`src/rtl/interposer_arbiter_pkg.sv`:
```
// ============================================================================
// interposer_arbiter_pkg : shared encodings, state enum and ring helper
// Revision: 1.0
// ============================================================================
`default_nettype none

package interposer_arbiter_pkg;

  localparam logic [2:0] CTRL_SEND   = 3'b100;
  localparam logic [2:0] CTRL_RECV   = 3'b010;
  localparam logic [2:0] CTRL_BYPASS = 3'b001;
  localparam logic [2:0] CTRL_IDLE   = 3'b000;

  localparam int REQ_VALID_BIT = 3;
  localparam int REQ_DST_MSB   = 2;

  localparam logic [1:0] S_IDLE  = 2'd0;
  localparam logic [1:0] S_GRANT = 2'd1;
  localparam logic [1:0] S_GUARD = 2'd2;

  typedef enum logic [1:0] {
    ST_IDLE  = S_IDLE,
    ST_GRANT = S_GRANT,
    ST_GUARD = S_GUARD
  } state_t;

  // Downstream ring distance from b to a, i.e. (a - b) mod n.
  function automatic logic [3:0] ring_dist(input logic [2:0] i_a,
                                           input logic [2:0] i_b,
                                           input logic [3:0] i_n);
    if (i_a >= i_b)
      return {1'b0, i_a} - {1'b0, i_b};
    else
      return {1'b0, i_a} + i_n - {1'b0, i_b};
  endfunction

endpackage

`default_nettype wire

```
`src/rtl/interposer_arbiter_rr_picker.sv`:
```
// ============================================================================
// interposer_arbiter_rr_picker : combinational round-robin priority select
// Revision: 1.0
// ============================================================================
`default_nettype none

module interposer_arbiter_rr_picker #(
  parameter int N = 8
) (
  input  logic [N-1:0] i_valid,
  input  logic [2:0]   i_ptr,
  output logic         o_hit,
  output logic [2:0]   o_idx
);

  // Walk from farthest to nearest so the nearest requester is written last.
  always_comb begin
    logic [3:0] w_sum;
    o_hit = 1'b0;
    o_idx = 3'd0;
    w_sum = 4'd0;
    for (int d = N - 1; d >= 0; d--) begin
      w_sum = {1'b0, i_ptr} + 4'(d);
      if (w_sum >= 4'(N))
        w_sum = w_sum - 4'(N);
      if (i_valid[w_sum[2:0]]) begin
        o_hit = 1'b1;
        o_idx = w_sum[2:0];
      end
    end
  end

endmodule

`default_nettype wire

```
`src/rtl/interposer_arbiter.sv`:
```
// ============================================================================
// interposer_arbiter : round-robin grant controller for the interposer ring
// Optional statistics counters enabled by INTERPOSER_ARB_STATS_EN.
// Revision: 1.0
// ============================================================================
`default_nettype none

module interposer_arbiter
  import interposer_arbiter_pkg::*;
#(
  parameter int NUM_NODES   = 8,
  parameter int SLOT_CYCLES = 1
) (
  input  logic                     clk,
  input  logic                     reset,
  input  logic [4*NUM_NODES-1:0]   request_in,
  output logic [3*NUM_NODES-1:0]   control_out,
  output logic                     busy,
  output logic [2:0]               grant_src,
  output logic [2:0]               grant_dst
`ifdef INTERPOSER_ARB_STATS_EN
  ,
  output logic [15:0]              grant_count,
  output logic [15:0]              drop_count
`endif
);

  localparam logic [3:0] c_num_nodes = 4'(NUM_NODES);
  localparam logic [3:0] c_slot_last = 4'(SLOT_CYCLES - 1);

  logic [NUM_NODES-1:0]   w_valid;
  logic [2:0]             w_dst_arr [NUM_NODES];
  logic                   w_hit;
  logic [2:0]             w_idx;
  logic [2:0]             w_pick_dst;
  logic [3*NUM_NODES-1:0] w_ctrl;
`ifdef INTERPOSER_ARB_STATS_EN
  logic [NUM_NODES-1:0]   w_bad;
`endif

  state_t                 r_state;
  logic [3:0]             r_cnt;
  logic [2:0]             r_ptr;
  logic [3*NUM_NODES-1:0] r_ctrl;
  logic                   r_busy;
  logic [2:0]             r_src;
  logic [2:0]             r_dst;

  for (genvar gi = 0; gi < NUM_NODES; gi++) begin : g_req
    assign w_dst_arr[gi] = request_in[4*gi+REQ_DST_MSB -: 3];
    assign w_valid[gi]   = request_in[4*gi+REQ_VALID_BIT]
                           && ({1'b0, w_dst_arr[gi]} < c_num_nodes)
                           && (w_dst_arr[gi] != 3'(gi));
`ifdef INTERPOSER_ARB_STATS_EN
    assign w_bad[gi]     = request_in[4*gi+REQ_VALID_BIT] && !w_valid[gi];
`endif
  end

  interposer_arbiter_rr_picker #(
    .N (NUM_NODES)
  ) u_picker (
    .i_valid (w_valid),
    .i_ptr   (r_ptr),
    .o_hit   (w_hit),
    .o_idx   (w_idx)
  );

  assign w_pick_dst = w_dst_arr[w_idx];

  // Nodes strictly between source and destination downstream get bypass.
  always_comb begin
    logic [3:0] w_span;
    logic [3:0] w_off;
    w_ctrl = '0;
    w_span = ring_dist(w_pick_dst, w_idx, c_num_nodes);
    w_off  = 4'd0;
    for (int k = 0; k < NUM_NODES; k++) begin
      w_off = ring_dist(3'(k), w_idx, c_num_nodes);
      if (w_off == 4'd0)
        w_ctrl[3*k +: 3] = CTRL_SEND;
      else if (w_off == w_span)
        w_ctrl[3*k +: 3] = CTRL_RECV;
      else if (w_off < w_span)
        w_ctrl[3*k +: 3] = CTRL_BYPASS;
      else
        w_ctrl[3*k +: 3] = CTRL_IDLE;
    end
  end

  always_ff @(posedge clk or posedge reset) begin
    if (reset) begin
      r_state <= ST_IDLE;
      r_cnt   <= 4'd0;
      r_ptr   <= 3'd0;
      r_ctrl  <= '0;
      r_busy  <= 1'b0;
      r_src   <= 3'd0;
      r_dst   <= 3'd0;
    end else begin
      case (r_state)
        ST_IDLE: begin
          if (w_hit) begin
            r_ctrl  <= w_ctrl;
            r_src   <= w_idx;
            r_dst   <= w_pick_dst;
            r_cnt   <= 4'd0;
            r_busy  <= 1'b1;
            r_state <= ST_GRANT;
          end
        end
        ST_GRANT: begin
          if (r_cnt == c_slot_last) begin
            r_ctrl  <= '0;
            r_state <= ST_GUARD;
          end else begin
            r_cnt <= r_cnt + 4'd1;
          end
        end
        ST_GUARD: begin
          r_ptr   <= ({1'b0, r_src} == c_num_nodes - 4'd1) ? 3'd0 : r_src + 3'd1;
          r_busy  <= 1'b0;
          r_state <= ST_IDLE;
        end
        default: r_state <= ST_IDLE;
      endcase
    end
  end

  assign control_out = r_ctrl;
  assign busy        = r_busy;
  assign grant_src   = r_src;
  assign grant_dst   = r_dst;

`ifdef INTERPOSER_ARB_STATS_EN
  logic [15:0] r_grant_count;
  logic [15:0] r_drop_count;

  // Grant counter wraps; drop counter saturates.
  always_ff @(posedge clk or posedge reset) begin
    if (reset) begin
      r_grant_count <= 16'd0;
      r_drop_count  <= 16'd0;
    end else if (r_state == ST_IDLE) begin
      if (w_hit)
        r_grant_count <= r_grant_count + 16'd1;
      if ((|w_bad) && (r_drop_count != 16'hFFFF))
        r_drop_count <= r_drop_count + 16'd1;
    end
  end

  assign grant_count = r_grant_count;
  assign drop_count  = r_drop_count;
`endif

endmodule

`default_nettype wire

```
`config.mk`:
```
export PLATFORM = asap7
export DESIGN_NAME = interposer_arbiter
export DESIGN_NICKNAME = d
export VERILOG_FILES = /design/src/rtl/interposer_arbiter_pkg.sv /design/src/rtl/interposer_arbiter_rr_picker.sv /design/src/rtl/interposer_arbiter.sv
export SDC_FILE = /design/constraint.sdc
export NUM_CORES = 1
export LEC_CHECK = 0
export CORE_UTILIZATION = 40
export CORNER = TC
export DETAILED_ROUTE_END_ITERATION = 16
export DONT_BUFFER_PORTS = 1
export PLACE_DENSITY = 0.67
export SETUP_SLACK_MARGIN = 10.0
export SLEW_MARGIN = 15
export SYNTH_ARGS = -nofsm -noshare
export SYNTH_HDL_FRONTEND = slang
export SYNTH_SLANG_ARGS = --single-unit
```
`constraint.sdc`:
```
# times in ps, capacitances in fF
create_clock -name clk -period 850 [get_ports clk]
set_input_delay 127.5 -clock clk [delete_from_list [all_inputs] [get_ports clk]]
set_output_delay 127.5 -clock clk [all_outputs]
set_load 2 [all_outputs]
```
==> summary.txt <==
Final layout
  • FF/Latch Area: 15.2 sq um
  • Filler cell count: 898
  • ANT cells: 0
  • Post-route cell area: 75.9 sq um
  • Total Nets Final: 648
  • P&R area growth vs syn: 4.96%
  • Finished Core Util: 42.8%
  • Layout cell share with drive strength beyond 1: 27.5%
  • Multi-input logic area: 50.8 sq um
  • Most frequent cells in the layout: INVx1, AND2x2, AO21x1
  • Most common library cell in the layout ignoring fill and taps: INVx1

STA
  • Period utilization: 95.8%
  • Worst slew margin: 47.6%
  • Fin. max-slew vios: 0
  • Final setup vio count: 0
  • Fin Clk Skew: 3.60 ps
  • Final setup TNS: 0 ps
  • RSZ-0062 raised after global routing: false
  • Minimum clock period: 815 ps
  • Worst Max-Slew Pin Slew: 168 ps
  • Fmax: 1230 MHz
  • Final Hold Fails: 0

Logic synthesis
  • Post-synthesis adder-cell area fraction: 0.282%
  • Post-synth top flop: DFFASRHQNx1
  • Post-Syn Area: 72.3 sq um
  • Largest family of logic cells by synthesized area: compound AO/OA/AOI/OAI gates
  • Dominant cells by area after synthesis: DFFASRHQNx1, AND2x2, AO21x1, OA211x2, NAND2x1
  • Cell taking the most area after synthesis: DFFASRHQNx1
  • Synth Warn #: 1
  • Post-synthesis instance total: 591
  • Synth Register Bits: 40
  • Netlist cell types: 45
  • Seq/Total Area, Yosys: 21.0%
  • Fraction of the mapped netlist area in simple logic gates: 29.0%
  • XOR/XNOR share of the synthesized area: 1.77%
  • Compound-cell area share of the yosys netlist: 39.2%
  • Synth Area per Inst: 0.122 sq um
  • Ys async rst share: 100%
  • Yosys top cell area share: 21.0%

Outcome
  • Status: finished clean

CTS
  • Max Root-Sink Buffers: 2
  • Clock root buffer master: BUFx4
  • CTS H-tree depth: 2
  • Clock Sinks: 40
  • Num CTS Buffers: 5
  • Clock Latency Late Sink: 56 ps
  • TritonCTS clock tree: done
  • CTS hold repair buffers: 0
  • Worst-path clk slew: 23 ps

Setup path
  • Critical path, cell by cell: BUFx10 > AND2x2 > AO32x1 > AO32x1 > OR2x2 > OR3x1 > AO21x1 > NAND2x1 > AOI221x1 > OR3x1 > AND3x1 > INVx1 > FAx1 > BUFx3 > OA211x2 > OA211x2 > OR4x1 > OR4x1 > OAI21x1
  • Stages on worst setup path: 19
  • Worst EP required: 888 ps
  • Crit path largest cell delay: 79 ps
  • Crit. Startpoint: r_ptr[0]$_DFFE_PP0P_
  • WP data arrival: 853 ps
  • CP Capture Point: control_out[16]$_DFFE_PP0P_
  • WS Path Type: reg -> reg
  • Buf+Inv Stages, Crit Path: 3
  • FF-to-FF Start: r_ptr[0]$_DFFE_PP0P_
  • CP max FO: 45
  • Crit. End Element: register
  • CP max stage cell: DFFASRHQNx1
  • Type of origin of the critical path: register
  • Reg2Reg Setup Slack: 35 ps
  • Cell family with most CP delay: simple AND/OR/NAND/NOR gates
  • R2r endpoint: control_out[16]$_DFFE_PP0P_
  • Depth of the most critical reg-to-reg path: 19

Place
  • Port buffer count: 0
  • Hpwl dp: 1400 um
  • Gpl congestion: 0.580
  • Placement-stage cell area: 74.7 sq um

Route
  • 1st-pass router iterations: 4
  • Wirelength per Cell: 2.56 um
  • Post-route ant nets: 0
  • 1st-iter DRT viols: 218
  • Residual DRC count: 0
  • Via/cell ratio: 8.59
  • Vias: 6114
  • Final Routed Wirelength: 1820 um

Flow run
  • Max-Cap Viols: 0

Floorplanning
  • # rows: 49
  • I/O Pins: 65
  • Die Wd: 15.4 um
  • CORE AREA: 177 sq um
  • Die Ht: 15.4 um
  • Die ar.: 239 sq um
  • Initial Util: 40.8%

Global route
  • Gr usage total: 8.88%
  • Vias in the first global route: 5239
  • Pin count of the biggest net entering global routing: 46
  • First-pass GRT wire length: 2810 um
  • Total grt overflow: 0

Min path
  • Hold Path Class: reg -> reg
area by class of cell:
type                            count  share of cell area [%]
Sequential cell                    40                    20.0
Clock buffer                        8                    1.09
Tap cell                           98                    3.76
Tie cell                           40                    2.30
Inverter                           62                    3.71
Timing Repair Buffer               18                    2.23
Multi-Input combinational cell    446                    66.9
worst reg2reg max path: cells and delay by family, from the launching register on:
kind	cells	stage delay, ps
AOI/OAI and AO/OA	7	237
adders and majority gates	1	26
buffers and inverters	3	98
DFF	1	79
and+or+nand+nor	8	356
per-stage QoR:
step / instances / setup slack [ps] / hold slack (ps)
floorplan: 630 / 55.4 / 54.8
CTS: 708 / 27.9 / 58.3
finish: 712 / 35.3 / 58.0
global route: 712 / 11.9 / 60.1
global placement: 700 / 22.9 / 57.5
detailed placement: 700 / 14.6 / 58.9
Yosys cell counts, types with 2 or more instances:
cell type and number:
DFFASRHQNx1 40, XNOR2x2 6, OAI22x1 2, OR3x1 29, AND2x2 43, AND4x1 22, OA31x2 4, AOI221x1 6
NOR2x1 12, AO22x1 4, AOI22x1 9, NAND2x1 35, OAI21x1 18, BUFx2 34, AOI21x1 11, OR4x1 22
OA211x2 27, AO221x1 19, AO21x1 42, XOR2x2 2, OA21x2 26, NAND3x1 8, AND3x1 29, INVx2 2
INVx1 59, AO32x1 24, BUFx3 4, BUFx6f 3, AOI211x1 7, NOR3x1 8, AO31x2 6, OR2x2 7
AO211x2 9
sequential cells by signal, indices dropped and copies added (netlist names):
name and flops:
r_ptr 3, grant_src 3, r_cnt 4, grant_dst 3, control_out 24, r_state 2
busy 1
per-layer routing:
layer,vias to the layer above,wire length [um],global-route usage (%)
M1,2229,-,-
M2,3369,673,21.9
M3,474,882,17.2
M4,42,234,2.53
M5,0,33,1.41
M6,0,0,0
M7,-,0,0
worst min path at each step:
stage	startpoint	end	slack [ps]	depth (start not counted)
global route	control_out[12]$_DFFE_PP0P_	control_out[12]$_DFFE_PP0P_	60	1
global placement	control_out[22]$_DFFE_PP0P_	control_out[22]$_DFFE_PP0P_	57	1
finish	control_out[22]$_DFFE_PP0P_	control_out[22]$_DFFE_PP0P_	58	1
CTS	grant_dst[0]$_DFFE_PP0P_	grant_dst[0]$_DFFE_PP0P_	58	1
floorplan	control_out[16]$_DFFE_PP0P_	control_out[16]$_DFFE_PP0P_	55	1
detailed placement	grant_dst[0]$_DFFE_PP0P_	grant_dst[0]$_DFFE_PP0P_	59	1
logic make-up after synthesis:
family | Yosys count
DFF | 40
adders and majority gates | 1
other | 1
and+or+nand+nor | 217
buffers and inverters | 104
xor gates and xnor gates | 8
AOI/OAI and AO/OA | 220
what timing repair did:
item | 4_1_cts | 5_1_grt
setup buffers | 0 | 4
resized for setup | 0 | 2
endpoints found under the setup margin | 0 | 6
Power is not shown: default switching activity piles up to over one toggle a cycle in this logic, so the estimate is an artifact.
